This design was run with a modified .lib file in place of the original IHP SG13G2 PDK's. Gate delays, capacitances and power were changed (see the excerpt below), so these are not the results of the original IHP SG13G2. The PDK's .lef, .gds and wire RC files are unchanged.

==> src/rtl/multicycle_control_unit.sv <==
// Multi-cycle RV32I control FSM: sequences FETCH/DECODE/EXECUTE/MEMORY/WRITEBACK,
// bounds memory-ready waits with a timeout trap and counts retired instructions.
module multicycle_control_unit #(
  parameter int MEM_TIMEOUT = 255,
  parameter int CNT_W       = 32
) (
  input  logic             clk,
  input  logic             rst,
  input  logic [6:0]       op,
  input  logic [2:0]       funct3,
  input  logic [6:0]       funct7,
  input  logic             Zero,
  input  logic             Lt,
  input  logic             Ltu,
  input  logic             mem_ready,
  output logic             MemReq,
  output logic             IRWrite,
  output logic             PCWrite,
  output logic [1:0]       PCSrc,
  output logic             MemWrite,
  output logic [2:0]       MemSrc,
  output logic [3:0]       ALUControl,
  output logic             ALUSrc,
  output logic [2:0]       ImmSrc,
  output logic             RegWrite,
  output logic [1:0]       RegWSrc,
  output logic [2:0]       state,
  output logic             trap,
  output logic [1:0]       trap_cause,
  output logic [CNT_W-1:0] instret
);

  // state | meaning: FETCH instr read, DECODE classify, EXECUTE ALU/branch,
  // MEMORY data access, WRITEBACK reg+PC update, TRAP halted until rst
  typedef enum logic [2:0] {
    S_FETCH     = 3'd0,
    S_DECODE    = 3'd1,
    S_EXECUTE   = 3'd2,
    S_MEMORY    = 3'd3,
    S_WRITEBACK = 3'd4,
    S_TRAP      = 3'd7
  } state_t;

  localparam int WAIT_W = (MEM_TIMEOUT < 2) ? 1 : $clog2(MEM_TIMEOUT);
  localparam logic [WAIT_W-1:0] WAIT_LAST = WAIT_W'(MEM_TIMEOUT - 1);

  localparam logic [6:0] OP_R     = 7'b0110011;
  localparam logic [6:0] OP_I     = 7'b0010011;
  localparam logic [6:0] OP_LOAD  = 7'b0000011;
  localparam logic [6:0] OP_STORE = 7'b0100011;
  localparam logic [6:0] OP_BR    = 7'b1100011;
  localparam logic [6:0] OP_JAL   = 7'b1101111;
  localparam logic [6:0] OP_JALR  = 7'b1100111;
  localparam logic [6:0] OP_LUI   = 7'b0110111;

  localparam logic [3:0] ALU_ADD  = 4'd0;
  localparam logic [3:0] ALU_SUB  = 4'd1;
  localparam logic [3:0] ALU_PASS = 4'd2;
  localparam logic [3:0] ALU_AND  = 4'd3;
  localparam logic [3:0] ALU_OR   = 4'd4;
  localparam logic [3:0] ALU_XOR  = 4'd5;
  localparam logic [3:0] ALU_SLT  = 4'd6;
  localparam logic [3:0] ALU_SLTU = 4'd7;
  localparam logic [3:0] ALU_SLL  = 4'd8;
  localparam logic [3:0] ALU_SRL  = 4'd9;
  localparam logic [3:0] ALU_SRA  = 4'd10;

  state_t             r_state;
  logic [WAIT_W-1:0]  r_wait;
  logic               r_trap;
  logic [1:0]         r_cause;
  logic [CNT_W-1:0]   r_instret;

  logic w_is_r, w_is_i, w_is_load, w_is_store, w_is_br;
  logic w_is_jal, w_is_jalr, w_is_lui, w_legal, w_taken;
  logic [3:0] w_alu_ctrl;

  assign w_is_r     = (op == OP_R);
  assign w_is_i     = (op == OP_I);
  assign w_is_load  = (op == OP_LOAD);
  assign w_is_store = (op == OP_STORE);
  assign w_is_br    = (op == OP_BR);
  assign w_is_jal   = (op == OP_JAL);
  assign w_is_jalr  = (op == OP_JALR);
  assign w_is_lui   = (op == OP_LUI);
  assign w_legal    = w_is_r | w_is_i | w_is_load | w_is_store |
                      w_is_br | w_is_jal | w_is_jalr | w_is_lui;

  always_comb begin
    case (funct3)
      3'b000:  w_taken = Zero;
      3'b001:  w_taken = !Zero;
      3'b100:  w_taken = Lt;
      3'b101:  w_taken = !Lt;
      3'b110:  w_taken = Ltu;
      3'b111:  w_taken = !Ltu;
      default: w_taken = 1'b0;
    endcase
  end

  // Only R-type funct7=0100000 selects sub; immediates never do.
  always_comb begin
    w_alu_ctrl = ALU_ADD;
    if (w_is_br) begin
      w_alu_ctrl = ALU_SUB;
    end else if (w_is_lui) begin
      w_alu_ctrl = ALU_PASS;
    end else if (w_is_r || w_is_i) begin
      case (funct3)
        3'b000:  w_alu_ctrl = (w_is_r && funct7 == 7'b0100000) ? ALU_SUB : ALU_ADD;
        3'b001:  w_alu_ctrl = ALU_SLL;
        3'b010:  w_alu_ctrl = ALU_SLT;
        3'b011:  w_alu_ctrl = ALU_SLTU;
        3'b100:  w_alu_ctrl = ALU_XOR;
        3'b101:  w_alu_ctrl = funct7[5] ? ALU_SRA : ALU_SRL;
        3'b110:  w_alu_ctrl = ALU_OR;
        default: w_alu_ctrl = ALU_AND;
      endcase
    end
  end

  always_comb begin
    MemReq     = 1'b0;
    IRWrite    = 1'b0;
    PCWrite    = 1'b0;
    PCSrc      = 2'd0;
    MemWrite   = 1'b0;
    RegWrite   = 1'b0;
    RegWSrc    = 2'd0;
    MemSrc     = funct3;
    ALUControl = w_alu_ctrl;
    ALUSrc     = !(w_is_r || w_is_br);
    if (w_is_br)         ImmSrc = 3'd1;
    else if (w_is_store) ImmSrc = 3'd2;
    else if (w_is_jal)   ImmSrc = 3'd3;
    else if (w_is_lui)   ImmSrc = 3'd4;
    else                 ImmSrc = 3'd0;
    // Strobes are suppressed while rst is held so a reset aborts cleanly.
    if (!rst) begin
      case (r_state)
        S_FETCH: begin
          MemReq  = 1'b1;
          IRWrite = mem_ready;
        end
        S_EXECUTE: begin
          if (w_is_br) begin
            PCWrite = 1'b1;
            PCSrc   = w_taken ? 2'd1 : 2'd0;
          end
        end
        S_MEMORY: begin
          MemReq   = 1'b1;
          MemWrite = w_is_store;
          PCWrite  = w_is_store && mem_ready;
        end
        S_WRITEBACK: begin
          RegWrite = 1'b1;
          PCWrite  = 1'b1;
          if (w_is_load)                  RegWSrc = 2'd1;
          else if (w_is_jal || w_is_jalr) RegWSrc = 2'd2;
          if (w_is_jal)       PCSrc = 2'd1;
          else if (w_is_jalr) PCSrc = 2'd2;
        end
        default: ;
      endcase
    end
  end

  always_ff @(posedge clk) begin
    if (rst) begin
      r_state   <= S_FETCH;
      r_wait    <= '0;
      r_trap    <= 1'b0;
      r_cause   <= 2'd0;
      r_instret <= '0;
    end else begin
      if (PCWrite) r_instret <= r_instret + CNT_W'(1);
      case (r_state)
        S_FETCH, S_MEMORY: begin
          if (mem_ready) begin
            r_wait <= '0;
            if (r_state == S_FETCH)  r_state <= S_DECODE;
            else if (w_is_store)     r_state <= S_FETCH;
            else                     r_state <= S_WRITEBACK;
          end else if (r_wait == WAIT_LAST) begin
            r_wait  <= '0;
            r_state <= S_TRAP;
            r_trap  <= 1'b1;
            r_cause <= 2'd2;
          end else begin
            r_wait <= r_wait + WAIT_W'(1);
          end
        end
        S_DECODE: begin
          if (w_legal) begin
            r_state <= S_EXECUTE;
          end else begin
            r_state <= S_TRAP;
            r_trap  <= 1'b1;
            r_cause <= 2'd1;
          end
        end
        S_EXECUTE: begin
          r_wait <= '0;
          if (w_is_br)                      r_state <= S_FETCH;
          else if (w_is_load || w_is_store) r_state <= S_MEMORY;
          else                              r_state <= S_WRITEBACK;
        end
        S_WRITEBACK: begin
          r_wait  <= '0;
          r_state <= S_FETCH;
        end
        S_TRAP:  r_state <= S_TRAP;
        default: r_state <= S_FETCH;
      endcase
    end
  end

  assign state      = r_state;
  assign trap       = r_trap;
  assign trap_cause = r_cause;
  assign instret    = r_instret;

endmodule

==> config.mk <==
export PLATFORM = ihp-sg13g2
export DESIGN_NAME = multicycle_control_unit
export DESIGN_NICKNAME = d
export VERILOG_FILES = /design/src/rtl/multicycle_control_unit.sv
export SDC_FILE = /design/constraint.sdc
export NUM_CORES = 1
export LEC_CHECK = 0
export BUFFER_PORTS_ARGS = -buffer_cell sg13g2_buf_4
export CELL_PAD_IN_SITES_DETAIL_PLACEMENT = 1
export CELL_PAD_IN_SITES_GLOBAL_PLACEMENT = 2
export CORE_ASPECT_RATIO = 0.8
export CORE_MARGIN = 20
export CORE_UTILIZATION = 31
export DETAILED_ROUTE_END_ITERATION = 8
export GPL_TIMING_DRIVEN = 0
export LIB_FILES = /design/modified/sg13g2_stdcell_typ_1p20V_25C.lib
export PLACE_DENSITY_LB_ADDON = 0.1
export SETUP_SLACK_MARGIN = 0.5
export SLEW_MARGIN = 0
export SYNTH_ARGS = -nofsm -noshare
export SYNTH_HDL_FRONTEND = slang
export SYNTH_SLANG_ARGS = --single-unit
==> constraint.sdc <==
create_clock -name clk -period 1.39 [get_ports clk]
set_clock_uncertainty 0.15 [all_clocks]
set_input_delay 0.2085 -clock clk [delete_from_list [all_inputs] [get_ports clk]]
set_output_delay 0.2085 -clock clk [all_outputs]
set_load 0.02 [all_outputs]
==> ihp-sg13g2_excerpts/config.mk <==
# Some lines of ihp-sg13g2/config.mk
# A value set with ?= is a default, which the design's own settings replace.
export DONT_USE_CELLS += \
sg13g2_lgcp_1 \
sg13g2_sighold \
sg13g2_slgcp_1 \
sg13g2_dfrbp_2
export IO_PLACER_V ?= Metal2
export IO_PLACER_H ?= Metal3
export MIN_ROUTING_LAYER    ?= Metal2
export MAX_ROUTING_LAYER    ?= Metal5
==> ihp-sg13g2_excerpts/tech.lef <==
# Some lines of ihp-sg13g2/lef/sg13g2_tech.lef
LAYER Metal2
  TYPE ROUTING ;
  DIRECTION VERTICAL ;
  PITCH 0.48 ;
  WIDTH 0.20 ;
END Metal2
LAYER Metal3
  TYPE ROUTING ;
  DIRECTION HORIZONTAL ;
  PITCH 0.42 ;
  WIDTH 0.20 ;
END Metal3
LAYER Metal4
  TYPE ROUTING ;
  DIRECTION VERTICAL ;
  PITCH 0.48 ;
  WIDTH 0.20 ;
END Metal4
LAYER Metal5
  TYPE ROUTING ;
  DIRECTION HORIZONTAL ;
  PITCH 0.42 ;
  WIDTH 0.20 ;
END Metal5
# Some lines of ihp-sg13g2/lef/sg13g2_stdcell.lef
SITE CoreSite
  CLASS CORE ;
  SIZE 0.48 BY 3.78 ;
END CoreSite
==> ihp-sg13g2_excerpts/setRC.tcl <==
# Some lines of ihp-sg13g2/setRC.tcl
# kohm/um and pF/um, for estimates until the routed wires are extracted.
set_layer_rc -layer Metal2 -resistance 2.53519E-03 -capacitance 1.69121E-04
set_layer_rc -layer Metal3 -resistance 1.54329E-03 -capacitance 1.82832E-04
set_layer_rc -layer Metal4 -resistance 6.31424E-04 -capacitance 1.66454E-04
set_layer_rc -layer Metal5 -resistance 6.84051E-04 -capacitance 8.57431E-05
set_wire_rc -signal -resistance 2.07259E-03 -capacitance 1.73072E-04
set_wire_rc -clock -resistance 2.48603E-03 -capacitance 1.44812E-04
==> ihp-sg13g2_excerpts/modified/cells.lib <==
/* Modified .lib (not the original IHP SG13G2 values) */
/* Excerpt of the modified library that the flow read. Cells: for some kinds of gate, the type with
   the most instances after synthesis of run 1. Some cells of the worst setup path after synthesis
   of run 1 are included. Delay tables are given for some arcs of that path, cut to the rows and
   columns near its slews and loads. Where several tables fit an arc's edges, the slowest sets its
   delay; tables that set no delay on this path are left out. The other tables are samples, cut to
   their first index points. Other cells, attributes and tables are omitted. */
/* /design/modified/sg13g2_stdcell_typ_1p20V_25C.lib (modified) */
library (sg13g2_stdcell_typ_1p20V_25C) {
  delay_model : table_lookup;
  capacitive_load_unit (1,pf);
  leakage_power_unit : "1pW";
  time_unit : "1ns";
  voltage_unit : "1V";
  nom_voltage : 1.2;
  power_lut_template (POWER_7x7ds1) {
    variable_1 : input_transition_time;
    variable_2 : total_output_net_capacitance;
  }
  lu_table_template (TIMING_DELAY_7x7ds1) {
    variable_1 : input_net_transition;
    variable_2 : total_output_net_capacitance;
  }
  power_lut_template (passive_POWER_7x1ds1) {
    variable_1 : input_transition_time;
  }
  cell (sg13g2_a21oi_1) {
    area : 9.072;
    cell_leakage_power : 171.716;
    pin (Y) {
      direction : "output";
      function : "!((A1*A2)+B1)";
      max_capacitance : 0.3;
      timing () {
        related_pin : "A1";
        timing_sense : negative_unate;
        timing_type : combinational;
        cell_rise (TIMING_DELAY_7x7ds1) {
          index_1 ("0.0186, 0.0966, 0.174");
          index_2 ("0.001, 0.0234, 0.039");
          values ( \
            "0.0511321, 0.194786, 0.292922", \
            "0.0791861, 0.230167, 0.328765", \
            "0.0945429, 0.259913, 0.359765" \
          );
        }
      }
      internal_power () {
        related_pin : "B1";
        rise_power (POWER_7x7ds1) {
          index_1 ("0.0186, 0.0966, 0.174");
          index_2 ("0.001, 0.0234, 0.039");
          values ( \
            "0.00205045, 0.00245955, 0.00242181", \
            "0.0019961, 0.00223201, 0.00227592", \
            "0.0021369, 0.00216202, 0.00221642" \
          );
        }
      }
    }
    pin (A1) {
      direction : "input";
      capacitance : 0.00313448;
    }
    pin (A2) {
      direction : "input";
      capacitance : 0.00317147;
    }
    pin (B1) {
      direction : "input";
      capacitance : 0.00299342;
    }
  }
  cell (sg13g2_and2_1) {
    area : 9.072;
    cell_leakage_power : 123.849;
    pin (X) {
      direction : "output";
      function : "(A*B)";
      max_capacitance : 0.3;
      timing () {
        related_pin : "A";
        timing_sense : positive_unate;
        timing_type : combinational;
        cell_rise (TIMING_DELAY_7x7ds1) {
          index_1 ("0.0186, 0.0966");
          index_2 ("0.001, 0.0234");
          values ( \
            "0.078894, 0.160748", \
            "0.1172, 0.200212" \
          );
        }
      }
    }
    pin (A) {
      direction : "input";
      capacitance : 0.00244086;
    }
    pin (B) {
      direction : "input";
      capacitance : 0.00243468;
    }
  }
  cell (sg13g2_buf_1) {
    area : 7.2576;
    cell_leakage_power : 107.007;
    pin (X) {
      direction : "output";
      function : "A";
      max_capacitance : 0.3;
    }
    pin (A) {
      direction : "input";
      capacitance : 0.00212759;
    }
  }
  cell (sg13g2_buf_8) {
    area : 23.5872;
    pin (X) {
      direction : "output";
      function : "A";
      max_capacitance : 2.4;
      timing () {
        related_pin : "A";
        timing_sense : positive_unate;
        timing_type : combinational;
        cell_rise (TIMING_DELAY_7x7ds1) {
          index_1 ("0.174, 0.3294, 0.6408");
          index_2 ("0.001, 0.1872");
          values ( \
            "0.139566, 0.229222", \
            "0.181536, 0.276459", \
            "0.239403, 0.345602" \
          );
        }
      }
    }
    pin (A) {
      direction : "input";
      capacitance : 0.00805183;
    }
  }
  cell (sg13g2_dfrbpq_1) {
    area : 48.9888;
    cell_leakage_power : 612.619;
    pin (Q) {
      direction : "output";
      function : "IQ";
      max_capacitance : 0.3;
      timing () {
        related_pin : "CLK";
        timing_sense : non_unate;
        timing_type : rising_edge;
        cell_rise (TIMING_DELAY_7x7ds1) {
          index_1 ("0.0186, 0.0966");
          index_2 ("0.0234, 0.039, 0.0648");
          values ( \
            "0.217125, 0.259575, 0.330007", \
            "0.254508, 0.297071, 0.367153" \
          );
        }
      }
    }
    pin (CLK) {
      direction : "input";
      capacitance : 0.00384986;
      internal_power () {
        rise_power (passive_POWER_7x1ds1) {
          index_1 ("0.0186, 0.0966");
          values ( \
            "0.00927931, 0.00895482" \
          );
        }
      }
    }
    pin (D) {
      direction : "input";
      capacitance : 0.00197327;
    }
    pin (RESET_B) {
      direction : "input";
      capacitance : 0.00707046;
    }
    ff (IQ,IQN) {
      clear : "RESET_B'";
      clocked_on : "CLK";
      next_state : "D";
    }
  }
  cell (sg13g2_inv_1) {
    area : 5.4432;
    cell_leakage_power : 80.6441;
    pin (Y) {
      direction : "output";
      function : "!(A)";
      max_capacitance : 0.3;
      timing () {
        related_pin : "A";
        timing_sense : negative_unate;
        timing_type : combinational;
        cell_rise (TIMING_DELAY_7x7ds1) {
          index_1 ("0.0186, 0.0966");
          index_2 ("0.001, 0.0234");
          values ( \
            "0.0201534, 0.083199", \
            "0.0390367, 0.124831" \
          );
        }
      }
    }
    pin (A) {
      direction : "input";
      capacitance : 0.00263805;
    }
  }
  cell (sg13g2_mux2_1) {
    area : 18.144;
    cell_leakage_power : 342.411;
    pin (X) {
      direction : "output";
      function : "(!S*A0)+(S*A1)";
      max_capacitance : 0.3;
      timing () {
        related_pin : "S";
        timing_sense : negative_unate;
        timing_type : combinational;
        when : "(A0 * !A1)";
        cell_fall (TIMING_DELAY_7x7ds1) {
          index_1 ("0.0186, 0.0966");
          index_2 ("0.001, 0.0234, 0.039");
          values ( \
            "0.170487, 0.251761, 0.296198", \
            "0.21155, 0.292736, 0.337323" \
          );
        }
      }
    }
    pin (A0) {
      direction : "input";
      capacitance : 0.00328105;
    }
    pin (A1) {
      direction : "input";
      capacitance : 0.00340384;
    }
    pin (S) {
      direction : "input";
      capacitance : 0.00595937;
    }
  }
  cell (sg13g2_nand2_1) {
    area : 7.2576;
    cell_leakage_power : 69.8712;
    pin (Y) {
      direction : "output";
      function : "!(A*B)";
      max_capacitance : 0.3;
      timing () {
        related_pin : "A";
        timing_sense : negative_unate;
        timing_type : combinational;
        cell_fall (TIMING_DELAY_7x7ds1) {
          index_1 ("0.0186, 0.0966");
          index_2 ("0.001, 0.0234");
          values ( \
            "0.0295463, 0.121659", \
            "0.0518726, 0.162287" \
          );
        }
      }
    }
    pin (A) {
      direction : "input";
      capacitance : 0.00366513;
    }
    pin (B) {
      direction : "input";
      capacitance : 0.00378221;
    }
  }
  cell (sg13g2_nand4_1) {
    area : 10.8864;
    pin (Y) {
      direction : "output";
      function : "!(A*B*C*D)";
      max_capacitance : 0.3;
      timing () {
        related_pin : "B";
        timing_sense : negative_unate;
        timing_type : combinational;
        cell_fall (TIMING_DELAY_7x7ds1) {
          index_1 ("0.0966, 0.174");
          index_2 ("0.001, 0.0234, 0.039");
          values ( \
            "0.0951624, 0.2756, 0.396076", \
            "0.113225, 0.305363, 0.426724" \
          );
        }
      }
    }
    pin (A) {
      direction : "input";
      capacitance : 0.00364621;
    }
    pin (B) {
      direction : "input";
      capacitance : 0.00382313;
    }
    pin (C) {
      direction : "input";
      capacitance : 0.00384692;
    }
    pin (D) {
      direction : "input";
      capacitance : 0.00380916;
    }
  }
  cell (sg13g2_nor2_1) {
    area : 7.2576;
    cell_leakage_power : 83.7527;
    pin (Y) {
      direction : "output";
      function : "!(A+B)";
      max_capacitance : 0.3;
    }
    pin (A) {
      direction : "input";
      capacitance : 0.00297987;
    }
    pin (B) {
      direction : "input";
      capacitance : 0.00286068;
    }
  }
  cell (sg13g2_nor3_2) {
    area : 16.3296;
    pin (Y) {
      direction : "output";
      function : "!(A+B+C)";
      max_capacitance : 0.6;
      timing () {
        related_pin : "B";
        timing_sense : negative_unate;
        timing_type : combinational;
        cell_rise (TIMING_DELAY_7x7ds1) {
          index_1 ("0.0186, 0.0966");
          index_2 ("0.001, 0.0468");
          values ( \
            "0.0562868, 0.234374", \
            "0.0776419, 0.259685" \
          );
        }
      }
    }
    pin (A) {
      direction : "input";
      capacitance : 0.0056445;
    }
    pin (B) {
      direction : "input";
      capacitance : 0.00563676;
    }
    pin (C) {
      direction : "input";
      capacitance : 0.00546041;
    }
  }
  cell (sg13g2_nor4_2) {
    area : 21.7728;
    pin (Y) {
      direction : "output";
      function : "!(A+B+C+D)";
      max_capacitance : 0.6;
      timing () {
        related_pin : "A";
        timing_sense : negative_unate;
        timing_type : combinational;
        cell_rise (TIMING_DELAY_7x7ds1) {
          index_1 ("0.174, 0.3294, 0.6408");
          index_2 ("0.001, 0.0468");
          values ( \
            "0.133383, 0.375539", \
            "0.153065, 0.405397", \
            "0.175945, 0.455576" \
          );
        }
      }
    }
    pin (A) {
      direction : "input";
      capacitance : 0.0056437;
    }
    pin (B) {
      direction : "input";
      capacitance : 0.00560282;
    }
    pin (C) {
      direction : "input";
      capacitance : 0.00555862;
    }
    pin (D) {
      direction : "input";
      capacitance : 0.00542329;
    }
  }
  cell (sg13g2_o21ai_1) {
    area : 9.072;
    cell_leakage_power : 233.018;
    pin (Y) {
      direction : "output";
      function : "!((A1+A2)*B1)";
      max_capacitance : 0.3;
      timing () {
        related_pin : "A1";
        timing_sense : negative_unate;
        timing_type : combinational;
        cell_rise (TIMING_DELAY_7x7ds1) {
          index_1 ("0.0186, 0.0966, 0.174");
          index_2 ("0.001, 0.0234");
          values ( \
            "0.0835519, 0.279534", \
            "0.119185, 0.32004", \
            "0.142355, 0.354706" \
          );
        }
      }
    }
    pin (A1) {
      direction : "input";
      capacitance : 0.0034727;
    }
    pin (A2) {
      direction : "input";
      capacitance : 0.00344082;
    }
    pin (B1) {
      direction : "input";
      capacitance : 0.00330592;
    }
  }
  cell (sg13g2_or3_1) {
    area : 12.7008;
    cell_leakage_power : 232.873;
    pin (X) {
      direction : "output";
      function : "(A+B+C)";
      max_capacitance : 0.3;
      timing () {
        related_pin : "A";
        timing_sense : positive_unate;
        timing_type : combinational;
        cell_rise (TIMING_DELAY_7x7ds1) {
          index_1 ("0.0186, 0.0966");
          index_2 ("0.001, 0.0234, 0.039");
          values ( \
            "0.0729487, 0.149383, 0.198775", \
            "0.119149, 0.196029, 0.245376" \
          );
        }
      }
      internal_power () {
        related_pin : "C";
        rise_power (POWER_7x7ds1) {
          index_1 ("0.0186, 0.0966");
          index_2 ("0.001, 0.0234");
          values ( \
            "0.00395535, 0.00427186", \
            "0.00376127, 0.00399714" \
          );
        }
      }
    }
    pin (A) {
      direction : "input";
      capacitance : 0.00334656;
    }
    pin (B) {
      direction : "input";
      capacitance : 0.00326064;
    }
    pin (C) {
      direction : "input";
      capacitance : 0.00309997;
    }
  }
  cell (sg13g2_tiehi) {
    area : 7.2576;
    cell_leakage_power : 66.776;
    pin (L_HI) {
      direction : "output";
      function : "1";
    }
  }
  cell (sg13g2_xor2_1) {
    area : 14.5152;
    cell_leakage_power : 266.136;
    pin (X) {
      direction : "output";
      function : "(A^B)";
      max_capacitance : 0.3;
      timing () {
        related_pin : "A";
        timing_sense : non_unate;
        timing_type : combinational;
        cell_rise (TIMING_DELAY_7x7ds1) {
          index_1 ("0.0186, 0.0966");
          index_2 ("0.001, 0.0234");
          values ( \
            "0.096311, 0.312694", \
            "0.143237, 0.366978" \
          );
        }
      }
    }
    pin (A) {
      direction : "input";
      capacitance : 0.00666451;
    }
    pin (B) {
      direction : "input";
      capacitance : 0.00595731;
    }
  }
}
The following results are with the modified .lib, not the original.
== Cells and area after synthesis of run 1, for the excerpt's cell types ==
Cells by type
  dfrbpq_1: number 46, area 2253.5 um^2
  a21oi_1: number 41, area 372.0 um^2
  o21ai_1: number 38, area 344.7 um^2
  or3_1: number 31, area 393.7 um^2
  nor2_1: number 31, area 225.0 um^2
  nand2_1: number 23, area 166.9 um^2
  nand4_1: number 15, area 163.3 um^2
  buf_1: number 15, area 108.9 um^2
  and2_1: number 12, area 108.9 um^2
  inv_1: number 10, area 54.4 um^2
  xor2_1: number 8, area 116.1 um^2
  mux2_1: number 5, area 90.7 um^2
  nor3_2: number 2, area 32.7 um^2
  buf_8: number 1, area 23.6 um^2
  nor4_2: number 1, area 21.8 um^2
  tiehi: number 1, area 7.3 um^2
  other types (16): number 94, area 1024.9 um^2
  total: number 374, area 5508.3 um^2

== Worst setup path after synthesis of run 1, arc by arc ==
No wires, ideal clock.
Start of the path
  path kind: flip-flop to flip-flop
  launch clock arrival: 0.0000 ns
Arcs
  dfrbpq_1: pins CLK -> Q, transitions rise -> rise, slew at the input 0.0000 ns, load capacitance 0.0385 pF, cell delay 0.2494 ns
  nand4_1: pins B -> Y, transitions rise -> fall, slew at the input 0.1605 ns, load capacitance 0.0149 pF, cell delay 0.2284 ns
  nor4_2: pins A -> Y, transitions fall -> rise, slew at the input 0.2026 ns, load capacitance 0.0280 pF, cell delay 0.2808 ns
  buf_8: pins A -> X, transitions rise -> rise, slew at the input 0.2569 ns, load capacitance 0.0390 pF, cell delay 0.1808 ns
  nand2_1: pins A -> Y, transitions rise -> fall, slew at the input 0.0508 ns, load capacitance 0.0113 pF, cell delay 0.0845 ns
  nor3_2: pins B -> Y, transitions fall -> rise, slew at the input 0.0787 ns, load capacitance 0.0060 pF, cell delay 0.0926 ns
  mux2_1: pins S -> X, transitions rise -> fall, slew at the input 0.0733 ns, load capacitance 0.0020 pF, cell delay 0.2029 ns
End of the path
  data arrival time: 1.3194 ns
  data required time: 1.1175 ns
  slack: -0.2019 ns

The following results are with the modified .lib, not the original.
==> results of run 1 <==
-- stage by stage --
step / setup slack [ns] / utilization / std cells
floorplan: -0.0939 / - / 419
global placement: -0.539 / 0.440 / 492
detailed placement: -0.773 / 0.448 / 511
CTS: -0.408 / 0.531 / 557
global route: -0.551 / 0.581 / 584
finish: -0.450 / 0.581 / 584
-- Yosys cell counts (6+ instances only) --
library cell and instances:
dfrbpq_1 46, buf_1 15, buf_2 6, nor2b_1 13, nand2_1 23, o21ai_1 38, nor4_1 7, nor2_1 31
nor3_1 7, xor2_1 8, inv_1 10, xnor2_1 6, and2_1 12, buf_4 8, a21oi_1 41, nand3_1 19
nand4_1 15, or3_1 31
-- registers in the layout, summed over array words and instances (netlist names) --
register and count:
trap_cause 2, instret 32, trap 1, state 3, r_wait 8
-- layout by cell type, fill, tap and decap left out, drive strengths merged, types with 6 or more instances in the layout --
cell type / count
nand2: 23
buf: 195
inv: 10
and2: 12
or3: 31
o21ai: 38
xnor2: 6
nor3: 9
nor2: 31
nand4: 15
a21oi: 41
nor4: 8
nand3: 19
xor2: 8
dfrbpq: 46
tiehi: 46
nor2b: 13
-- metal layers --
metal	up-vias	part of all wire	global-route usage
Metal1	1740	-	-
Metal2	1518	0.53	0.157
Metal3	34	0.45	0.119
Metal4	0	0.017	0
Metal5	-	0	0
-- what timing repair did --
action | in CTS | in global routing
pin swaps | 20 | 47
hold buffers | 0 | 0
endpoints found under the setup margin | 101 | 101
cloned | 0 | 0
gates resized for setup | 129 | 66
setup buffers | 30 | 27
-- final cells by class --
cell class | count | area [um2]
Inverter | 10 | 54.4
Tie cell | 46 | 334
Buffer | 30 | 807
Multi-Input combinational cell | 287 | 3180
Sequential cell | 46 | 2320
Fill cell | 1071 | 7070
Clock buffer | 16 | 278
Timing Repair Buffer | 149 | 2830
-- final timing paths --
check,startpoint,end,slack (ns),depth (start not counted)
min,rst,instret[25]$_SDFFE_PP0P_,0.09,3
max reg2reg,state[0]$_SDFFE_PP0P_,instret[16]$_SDFFE_PP0P_,-0.45,12
min reg2reg,instret[24]$_SDFFE_PP0P_,instret[24]$_SDFFE_PP0P_,0.21,2
max,state[0]$_SDFFE_PP0P_,instret[16]$_SDFFE_PP0P_,-0.45,12
-- power groups by stage --
stage / registers (uW) / clock network [uW] / logic (uW)
after detailed placement: 1710 / 0 / 1210
after CTS: 1700 / 1090 / 1690
after floorplan: 1740 / 0 / 761
final: 1700 / 1060 / 2420
after global routing: 1710 / 1140 / 2550
after global placement: 1710 / 0 / 1140
-- cell families (layout without fill, tap and decap cells) --
| family | after synthesis | count (layout) |
|---|---|---|
| AO/OA/AOI/OAI | 88 | 88 |
| XOR/XNOR | 14 | 14 |
| buffers and inverters | 40 | 205 |
| flip-flops | 46 | 46 |
| multiplexers | 5 | 5 |
| other | 1 | 46 |
| AND/OR/NAND/NOR | 180 | 180 |
-- tightest hold or removal path: stages --
cell,delay (ns)
buf_16,0.07
or4_1,0.10
nand2_1,0.05
==> qor.txt, run 1 <==
Pre-antenna DRT Iters = 4
CP Launch Type = flop
Metal2 WL = 8.64 mm
Worst-margin pin slew = 0.348 ns
Netlist Area Pre-Place = 5510 um2
Vias in the first global route = 3500
Critical path data required time = 1.33 ns
Clock latency at the later pin of the worst-skew pair = 0.22 ns
Slowest CP cell = dfrbpq_2
Largest family of logic cells by synthesized area = simple AND/OR/NAND/NOR gates
Critical path's top delay family = buffers and inverters
Routed WL = 16.2 mm
Status = complete, but fails checks
Finish-stage setup viols = 58
Setup tns final = -20.04 ns
P_int = 3780 uW
Final hold vios = 0
Crit share post-route = 1.32
Post-synth top flop = dfrbpq_1
Fmax = 0.544 GHz
Syn Area/Cell = 14.7 um2
Dpl cell area = 7570 um2
Cell Pwr Density = 528 nW/um2
Routed wl Metal3 = 7.24 mm
Fin area = 9800 um2
Reg clk slew, reported paths = 0.04 ns
Sw frac = 0.271
Slew HR = 0.861
DRT iter0 DRCs = 108
Mux share of post-synthesis cell area = 0.0165
Setup crit end kind = flop
Max-slew violation count = 0
Max-fanout violation count = 0
GRT Resource Usage Total = 0.0680
Comb power frac = 0.467
Xor/xnor share of the synthesized area = 0.0369
DP HPWL = 11.3 mm
CP bufs+invs = 7
DIE AREA = 30100 um2
CTS tree = done
Worst hold path type = in2reg
Maxcap violations = 0
Slowest stage delay, CP = 0.19 ns
Worst-path cell chain = buf_8, buf_16, nand2b_1, nor4_2, a221oi_1, buf_4, buf_8, buf_16, buf_16, buf_16, or3_1, a21oi_2
H-tree depth = 3
First-pass GRT wire length = 23.8 mm
Simple-gate share of the synthesized area = 0.321
Antenna cell count = 0
Residual DRC count = 0
Die Span X = 189 um
Arr. time, crit path = 1.78 ns
Max IR drop VDD = 9.22 mV
IO Count = 81
Crit-path most repeated cell = buf_16
Top-area cell type share of the netlist area = 0.409
DR WL/cell = 27.7 um
Hold Worst Slack = 0.0867 ns
TritonCTS buffer count = 9
Cells after Synth = 374
Cell taking the most area after synthesis = dfrbpq_1
Complex-gate fraction of the synthesized area = 0.150
FF+latch count, synth = 46
Largest cells by area after synthesis = dfrbpq_1 (41%), or3_1 (7.1%), a21oi_1 (6.8%)
CTS Buffer Depth = 2
CP Max Fanout = 8
Metal4 routed WL = 277 um
Initial core utilization = 0.326
Layout Nets = 602
Gpl congestion = 0.517
DRT antenna net count = 0
Synth-to-Final Area Change = 78.0%
Well-Tap Cells = 0
CORE AREA = 16900 um2
Pin count of the biggest net entering global routing = 9
RSZ-0062 raised after global routing = yes
PortBufs = 73
DIE HEIGHT = 159 um
Leak = 0.555 uW
Sequential share of power = 0.328
Sequential fraction of the synthesis area = 0.409
Vias after detailed routing = 3292
Sink Count = 46
Clock power frac = 0.205
Worst Path Class, Setup = reg2reg
Pwr Total = 5180 uW
Synth warnings = 1
Switching pwr = 1400 uW
Via density per instance = 5.64
Gr ovfl total = 0
Tmin final = 1.84 ns
Distinct cells, synth = 32
Root buffer cell = buf_8
Worst setup margin = -0.450 ns
Fraction of layout cells with a size suffix above 1 = 0.408
Initial antenna violation count = 0
Std-Cell Rows = 30
Violated checks = setup timing
Note: power is estimated with default switching activity, not from simulation.
==> run 2, diff against run 1 <==
--- a/config.mk
+++ b/config.mk
@@ -5,16 +5,17 @@
 export SDC_FILE = /design/constraint.sdc
 export NUM_CORES = 1
 export LEC_CHECK = 0
+export ABC_AREA = 1
 export BUFFER_PORTS_ARGS = -buffer_cell sg13g2_buf_4
 export CELL_PAD_IN_SITES_DETAIL_PLACEMENT = 1
 export CELL_PAD_IN_SITES_GLOBAL_PLACEMENT = 2
 export CORE_ASPECT_RATIO = 0.8
 export CORE_MARGIN = 20
-export CORE_UTILIZATION = 31
+export CORE_UTILIZATION = 34
 export DETAILED_ROUTE_END_ITERATION = 8
 export GPL_TIMING_DRIVEN = 0
 export LIB_FILES = /design/modified/sg13g2_stdcell_typ_1p20V_25C.lib
-export PLACE_DENSITY_LB_ADDON = 0.1
+export PLACE_DENSITY = 0.89
 export SETUP_SLACK_MARGIN = 0.5
 export SLEW_MARGIN = 0
 export SYNTH_ARGS = -nofsm -noshare
==> constraint.sdc (replaced) <==
create_clock -name clk -period 2.35 [get_ports clk]
set_clock_uncertainty 0.15 [all_clocks]
set_input_delay 0.3525 -clock clk [delete_from_list [all_inputs] [get_ports clk]]
set_output_delay 0.3525 -clock clk [all_outputs]
set_load 0.02 [all_outputs]
The following results are with the modified .lib, not the original.
==> run 2 against run 1 <==
The flow now finishes without violations. Non-clock buffer count down 63. Combinational power shrank 81%. Sequential power decreased by 42%. Area after synthesis down 15%. Wire length is 30% lower. Core utilization decreased by 8.8 points. Flip-flop and latch count is the same. Global-route usage shrank 0.76 points. Worst hold slack gained 0.054 ns. Largest cell class is now flip-flops and latches. Highest routed layer unchanged.
==> qor.txt, run 2 <==
Fmax = 0.562 GHz
RSZ-0062 raised after global routing = yes (unchanged)
Largest cells by area after synthesis = dfrbpq_1 (48%), nor2_1 (12%), nor3_1 (10%) (was dfrbpq_1 (41%), or3_1 (7.1%), a21oi_1 (6.8%))
DR WL/cell = 22.2 um (was 27.7 um)
Via density per instance = 5.05 (was 5.64)
Setup tns final = 0 ns (was -20.04 ns)
Slowest stage delay, CP = 0.23 ns (was 0.19 ns)
Reg clk slew, reported paths = 0.06 ns (was 0.04 ns)
Max IR drop VDD = 5.20 mV (was 9.22 mV)
Max-slew violation count = 0 (unchanged)
Critical path's top delay family = simple AND/OR/NAND/NOR gates (was buffers and inverters)
Worst-margin pin slew = 0.502 ns (was 0.348 ns)
Pin count of the biggest net entering global routing = 9 (unchanged)
Pwr Total = 1850 uW (was 5180 uW)
Post-synth top flop = dfrbpq_1 (unchanged)
Cell taking the most area after synthesis = dfrbpq_1 (unchanged)
Routed WL = 11.2 mm (was 16.2 mm)
Tmin final = 1.78 ns
Cell with the most instances after synthesis = nor2_1 (was dfrbpq_1)
Top-area cell type share of the netlist area = 0.482 (was 0.409)
Layout Nets = 529 (was 602)
FF+latch count, synth = 46 (unchanged)
Residual DRC count = 0 (unchanged)
DIE AREA = 24800 um2 (was 30100 um2)
DP HPWL = 9.29 mm (was 11.3 mm)
H-tree depth = 3 (unchanged)
Worst Path Class, Setup = in2out (was reg2reg)
DRT iter0 DRCs = 101 (was 108)
Synth warnings = 1 (unchanged)
Finish-stage setup viols = 0 (was 58)
Std-Cell Rows = 27 (was 30)
Antenna cell count = 0 (unchanged)
Arr. time, crit path = 1.28 ns (was 1.78 ns)
Gpl congestion = 0.496 (was 0.517)
DIE HEIGHT = 145 um (was 159 um)
Netlist Area Pre-Place = 4670 um2 (was 5510 um2)
Synth-to-Final Area Change = 40.5% (was 78.0%)
Vias after detailed routing = 2555 (was 3292)
GRT Resource Usage Total = 0.0604 (was 0.0680)
Status = finished clean (was complete, but fails checks)
Worst-path cell chain = buf_4, nor2b_2, nand2_1, nor3_1, inv_1, a21oi_1, nor2_1, inv_1, buf_4 (was buf_8, buf_16, nand2b_1, nor4_2, a221oi_1, buf_4, buf_8, buf_16, buf_16, buf_16, or3_1, a21oi_2)
Max-fanout violation count = 0 (unchanged)
Slew HR = 0.800 (was 0.861)
Distinct cells, synth = 27 (was 32)
Most common cell after layout, fill and taps aside = buf_4 (was buf_8)
Synth cell count leaders = nor2_1 (76), nor3_1 (54), inv_1 (48), dfrbpq_1 (46), nand2_1 (20) (was dfrbpq_1 (46), a21oi_1 (41), o21ai_1 (38), nor2_1 (31), or3_1 (31))
Initial antenna violation count = 0 (unchanged)
Sequential fraction of the synthesis area = 0.482 (was 0.409)
Post-route core utilization = 0.493 (was 0.581)
CTS Buffer Depth = 2 (unchanged)
Syn Area/Cell = 13.7 um2 (was 14.7 um2)
IO Count = 81 (unchanged)
Number of flip-flops under the largest register name = 32 (unchanged)
Routed wl Metal3 = 5.41 mm (was 7.24 mm)
Cells after Synth = 342 (was 374)
Die Span X = 171 um (was 189 um)
PortBufs = 79 (was 73)
DRT antenna net count = 0 (unchanged)
Initial core utilization = 0.351 (was 0.326)
Well-Tap Cells = 0 (unchanged)
Vias in the first global route = 2779 (was 3500)
Worst hold path type = reg2reg (was in2reg)
Setup crit end kind = output port (was flop)
Sink Count = 46 (unchanged)
Root buffer cell = buf_4 (was buf_8)
CORE AREA = 13300 um2 (was 16900 um2)
Hold Buf Count CTS = 0 (unchanged)
Pre-antenna DRT Iters = 3 (was 4)
Most frequent cells in the layout = buf_4 (90), nor2_1 (72), nor3_1 (53) (was buf_8 (77), buf_1 (50), tiehi (46))
Fraction of layout cells with a size suffix above 1 = 0.245 (was 0.408)
Critical path data required time = 1.85 ns (was 1.33 ns)
TritonCTS buffer count = 9 (unchanged)
Fillers = 992 (was 1071)
Gr ovfl total = 0 (unchanged)
Crit share post-route = 0.757
Slowest CP cell = nor3_1 (was dfrbpq_2)
CP Max Fanout = 4 (was 8)
Metal2 WL = 5.83 mm (was 8.64 mm)
CP bufs+invs = 4 (was 7)
Clock latency at the later pin of the worst-skew pair = 0.29 ns (was 0.22 ns)
Hold Worst Slack = 0.141 ns (was 0.0867 ns)
Dpl cell area = 6170 um2 (was 7570 um2)
Metal4 routed WL = 4 um (was 277 um)
Leak = 0.458 uW (was 0.555 uW)
Final hold vios = 0 (unchanged)
Maxcap violations = 0 (unchanged)
CTS tree = done (unchanged)
CP Launch Type = input pin (was flop)
First-pass GRT wire length = 17.2 mm (was 23.8 mm)
Cell Pwr Density = 282 nW/um2 (was 528 nW/um2)
Fin area = 6560 um2 (was 9800 um2)
run 2: what timing repair did:
action	4_1_cts	5_1_grt
pin swaps	1	13
setup endpoints to repair	1	11
gates resized for setup	0	17
setup buffers	1	24
hold endpoints to repair	0	0
run 2: kinds of logic (layout without fill, tap and decap cells):
logic type	count (synthesis)	after routing	synth area share
buf+inv	59	178	0.0742
xor+xnor	2	2	0.00621
simple gates	209	209	0.385
other cells	1	46	0.00155
flops	46	46	0.482
compound gates	25	25	0.0505
run 2: layer usage:
layer	part of all wire	vias up	GRT usage
Metal5	0	-	0
Metal4	0.00036	0	0
Metal3	0.48	2	0.105
Metal2	0.52	1130	0.140
Metal1	-	1423	-
run 2: per-stage QoR:
stage	std cells	setup WS (ns)
4_1_cts	482	0.505
3_5_place_dp	470	0.281
3_3_place_gp	466	0.322
5_1_grt	506	0.449
6_report	506	0.572
2_1_floorplan	387	0.638
run 2: tightest hold or removal path, stage by stage (launching register included):
cell and delay [ns]:
dfrbpq_1 0.19, nor2b_1 0.05, nor3_1 0.03
run 2: area by class of cell:
class | instances | area, um2 | share of cell area
repair buffers | 108 | 1360 | 0.207
clock buffers | 11 | 160 | 0.0243
inverters | 51 | 287 | 0.0437
multi-input cells | 236 | 2100 | 0.320
plain buffers | 8 | 59.9 | 0.00912
tie cells | 46 | 334 | 0.0509
flip-flops and latches | 46 | 2270 | 0.346
run 2: worst paths after layout:
check | slack (ns) | startpoint | cells past startpoint | end
min | 0.14 | trap_cause[1]$_SDFFE_PP0P_ | 2 | trap_cause[1]$_SDFFE_PP0P_
max reg2reg | 0.62 | instret[16]$_SDFFE_PP0P_ | 12 | instret[31]$_SDFFE_PP0P_
min reg2reg | 0.14 | trap_cause[1]$_SDFFE_PP0P_ | 2 | trap_cause[1]$_SDFFE_PP0P_
max | 0.57 | op[1] | 9 | ALUControl[0]
run 2: report_power, final:
part / switching [uW] / internal (uW)
Combinational: 265 / 190
Sequential: 36.7 / 957
Clock: 210 / 189
Total: 512 / 1340
==> run 3, diff against run 2 <==
--- a/config.mk
+++ b/config.mk
@@ -5,17 +5,17 @@
 export SDC_FILE = /design/constraint.sdc
 export NUM_CORES = 1
 export LEC_CHECK = 0
-export ABC_AREA = 1
+export ABC_AREA = 0
 export BUFFER_PORTS_ARGS = -buffer_cell sg13g2_buf_4
 export CELL_PAD_IN_SITES_DETAIL_PLACEMENT = 1
 export CELL_PAD_IN_SITES_GLOBAL_PLACEMENT = 2
 export CORE_ASPECT_RATIO = 0.8
 export CORE_MARGIN = 20
-export CORE_UTILIZATION = 34
+export CORE_UTILIZATION = 31
 export DETAILED_ROUTE_END_ITERATION = 8
 export GPL_TIMING_DRIVEN = 0
 export LIB_FILES = /design/modified/sg13g2_stdcell_typ_1p20V_25C.lib
-export PLACE_DENSITY = 0.89
+export PLACE_DENSITY = 0.81
 export SETUP_SLACK_MARGIN = 0.5
 export SLEW_MARGIN = 0
 export SYNTH_ARGS = -nofsm -noshare
==> constraint.sdc (replaced) <==
create_clock -name clk -period 1.5 [get_ports clk]
set_clock_uncertainty 0.15 [all_clocks]
set_input_delay 0.225 -clock clk [delete_from_list [all_inputs] [get_ports clk]]
set_output_delay 0.225 -clock clk [all_outputs]
set_load 0.02 [all_outputs]
The following results are with the modified .lib, not the original.
==> run 3 against run 2 <==
The run now ends with setup timing unresolved. Worst hold slack better by 0.027 ns. Core utilization is 6.5 points higher. Register-to-register slack worse by 0.84 ns. Power up 150%. Combinational power rose to 4.4 times the previous value.
==> qor.txt, run 3 (synthesized netlist as in run 1, its figures left out) <==
Status = complete, but fails checks (was finished clean)
Violated checks = setup timing
Routed wl Metal3 = 6.84 mm (was 5.41 mm)
Critical Path Source = state[0]$_SDFFE_PP0P_ (was op[1])
Worst setup margin = -0.245 ns (was 0.572 ns)
Pre-antenna DRT Iters = 4 (was 3)
Max-fanout violation count = 0 (unchanged)
Fraction of layout cells with a size suffix above 1 = 0.415 (was 0.245)
Non-Filler Instances = 590 (was 506)
Std-Cell Rows = 30 (was 27)
DIE HEIGHT = 159 um (was 145 um)
Antenna cell count = 0 (unchanged)
Crit Reg-Reg Startpoint = state[0]$_SDFFE_PP0P_ (was instret[16]$_SDFFE_PP0P_)
Layout Nets = 609 (was 529)
Initial antenna violation count = 0 (unchanged)
Critical path data required time = 1.12 ns (was 1.85 ns)
Gpl congestion = 0.507 (was 0.496)
Reg2reg setup slack = -0.22 ns (was 0.62 ns)
CP bufs+invs = 6 (was 4)
Routed WL = 16.4 mm (was 11.2 mm)
Worst setup slack after placement = -0.560 ns (was 0.281 ns)
Most common cell after layout, fill and taps aside = buf_4 (unchanged)
Synth-to-Final Area Change = 70.8% (was 40.5%)
Reg clk slew, reported paths = 0.04 ns (was 0.06 ns)
Maxcap violations = 0 (unchanged)
DRT antenna net count = 0 (unchanged)
Cell Pwr Density = 484 nW/um2 (was 282 nW/um2)
Leak = 0.564 uW (was 0.458 uW)
Area taken by multi-input logic gates = 3200 um2 (was 2100 um2)
Register area = 2310 um2 (was 2270 um2)
CP Depth = 10 (was 9)
Max-slew violation count = 0 (unchanged)
CTS Buffer Depth = 2 (unchanged)
Final hold vios = 0 (unchanged)
Residual DRC count = 0 (unchanged)
Post-route core utilization = 0.558 (was 0.493)
Hold Buf Count CTS = 0 (unchanged)
Sink Count = 46 (unchanged)
CP Launch Type = flop (was input pin)
Setup crit end kind = output port (unchanged)
Initial core utilization = 0.326 (was 0.351)
DRT iter0 DRCs = 178 (was 101)
Cell count of the worst reg-to-reg path = 12 (unchanged)
TritonCTS buffer count = 9 (unchanged)
Arr. time, crit path = 1.37 ns (was 1.28 ns)
GRT Resource Usage Total = 0.0702 (was 0.0604)
First-pass GRT wire length = 24.6 mm (was 17.2 mm)
Fillers = 1120 (was 992)
Pin count of the biggest net entering global routing = 9 (unchanged)
Clock latency at the later pin of the worst-skew pair = 0.21 ns (was 0.29 ns)
CP Max Fanout = 6 (was 4)
Reg-to-Reg End = instret[6]$_SDFFE_PP0P_ (was instret[31]$_SDFFE_PP0P_)
Worst hold path type = reg2reg (unchanged)
Vias after detailed routing = 3358 (was 2555)
IO Count = 81 (unchanged)
Metal4 routed WL = 349 um (was 4 um)
DP HPWL = 11.4 mm (was 9.29 mm)
Crit path to = PCWrite (was ALUControl[0])
Worst Path Class, Setup = reg2out (was in2out)
Fmax = 0.573 GHz
Tmin final = 1.75 ns
HP Start = trap_cause[1]$_SDFFE_PP0P_ (unchanged)
DR WL/cell = 27.9 um (was 22.2 um)
Worst-path cell chain = buf_8, buf_1, buf_8, nor2_2, and2_1, a221oi_1, buf_4, buf_8, nor2_2, buf_8 (was buf_4, nor2b_2, nand2_1, nor3_1, inv_1, a21oi_1, nor2_1, inv_1, buf_4)
Metal2 WL = 9.24 mm (was 5.83 mm)
Critical path's top delay family = buffers and inverters (was simple AND/OR/NAND/NOR gates)
Slowest CP cell = buf_4 (was nor3_1)
Slowest stage delay, CP = 0.20 ns (was 0.23 ns)
H-tree depth = 3 (unchanged)
DIE AREA = 30100 um2 (was 24800 um2)
Worst-margin pin slew = 0.261 ns (was 0.502 ns)
Crit-path most repeated cell = buf_8
CTS tree = done (unchanged)
Die Span X = 189 um (was 171 um)
PortBufs = 73 (was 79)
Number of flip-flops under the largest register name = 32 (unchanged)
Root buffer cell = buf_8 (was buf_4)
Vias in the first global route = 3528 (was 2779)
Gr ovfl total = 0 (unchanged)
Finish-stage setup viols = 54 (was 0)
Max IR drop VDD = 8.01 mV (was 5.20 mV)
Via density per instance = 5.69 (was 5.05)
Well-Tap Cells = 0 (unchanged)
DP Cell Count = 511 (was 470)
RSZ-0062 raised after global routing = yes (unchanged)
Slew HR = 0.896 (was 0.800)
Crit share post-route = 1.16
CORE AREA = 16900 um2 (was 13300 um2)
Most frequent cells in the layout = buf_4 (62), buf_8 (54), buf_1 (50) (was buf_4 (90), nor2_1 (72), nor3_1 (53))
[run 3: final cells by class]
cell class | instances | share of cell area
buffer | 30 | 0.0665
timing repair buffer | 156 | 0.278
tie | 46 | 0.0355
sequential | 46 | 0.245
multi-input combinational | 287 | 0.341
clock buffer | 15 | 0.0287
inverter | 10 | 0.00579
[run 3: how the worst min path moves through the flow]
stage	to	slack, ns	cells after the start
5_1_grt	trap$_SDFFE_PP0P_	0.19	2
4_1_cts	trap_cause[1]$_SDFFE_PP0P_	0.18	2
3_3_place_gp	trap_cause[1]$_SDFFE_PP0P_	0.16	2
3_5_place_dp	trap$_SDFFE_PP0P_	0.17	2
2_1_floorplan	trap_cause[1]$_SDFFE_PP0P_	0.19	2
6_report	trap_cause[1]$_SDFFE_PP0P_	0.17	2
[run 3: stage by stage]
step | power [uW] | hold slack [ns] | cell area, um2 | TNS (ns)
global placement | 2620 | 0.158 | 7250 | -9.60
CTS | 4380 | 0.179 | 9000 | -5.74
finish | 4560 | 0.168 | 9410 | -8.98
floorplan | 2290 | 0.187 | 6190 | 0
detailed placement | 2680 | 0.167 | 7390 | -18.69
global route | 4750 | 0.191 | 9410 | -13.57
[run 3: repair_timing]
item | 4_1_cts | 5_1_grt
setup buffers | 47 | 17
resized for setup | 137 | 41
hold endpoints to repair | 0 | 0
endpoints found under the setup margin | 77 | 74
pin swaps | 56 | 44
[run 3: tightest hold or removal path, delay by kind of cell (launching register included)]
family	cells	cell delay, ns
AO/OA/AOI/OAI	1	0.06
flip-flops	1	0.18
AND/OR/NAND/NOR	1	0.04
[run 3: routing by layer]
metal,vias up,track usage,part of all wire
Metal5,-,0,0.0013
Metal4,5,0,0.021
Metal3,62,0.110,0.42
Metal2,1540,0.179,0.56
Metal1,1751,-,-
[run 3: report_power, final]
part           switching [uW]  internal [uW]
Combinational             807           1210
Sequential               64.1           1510
Clock                     393            571
Total                    1260           3290
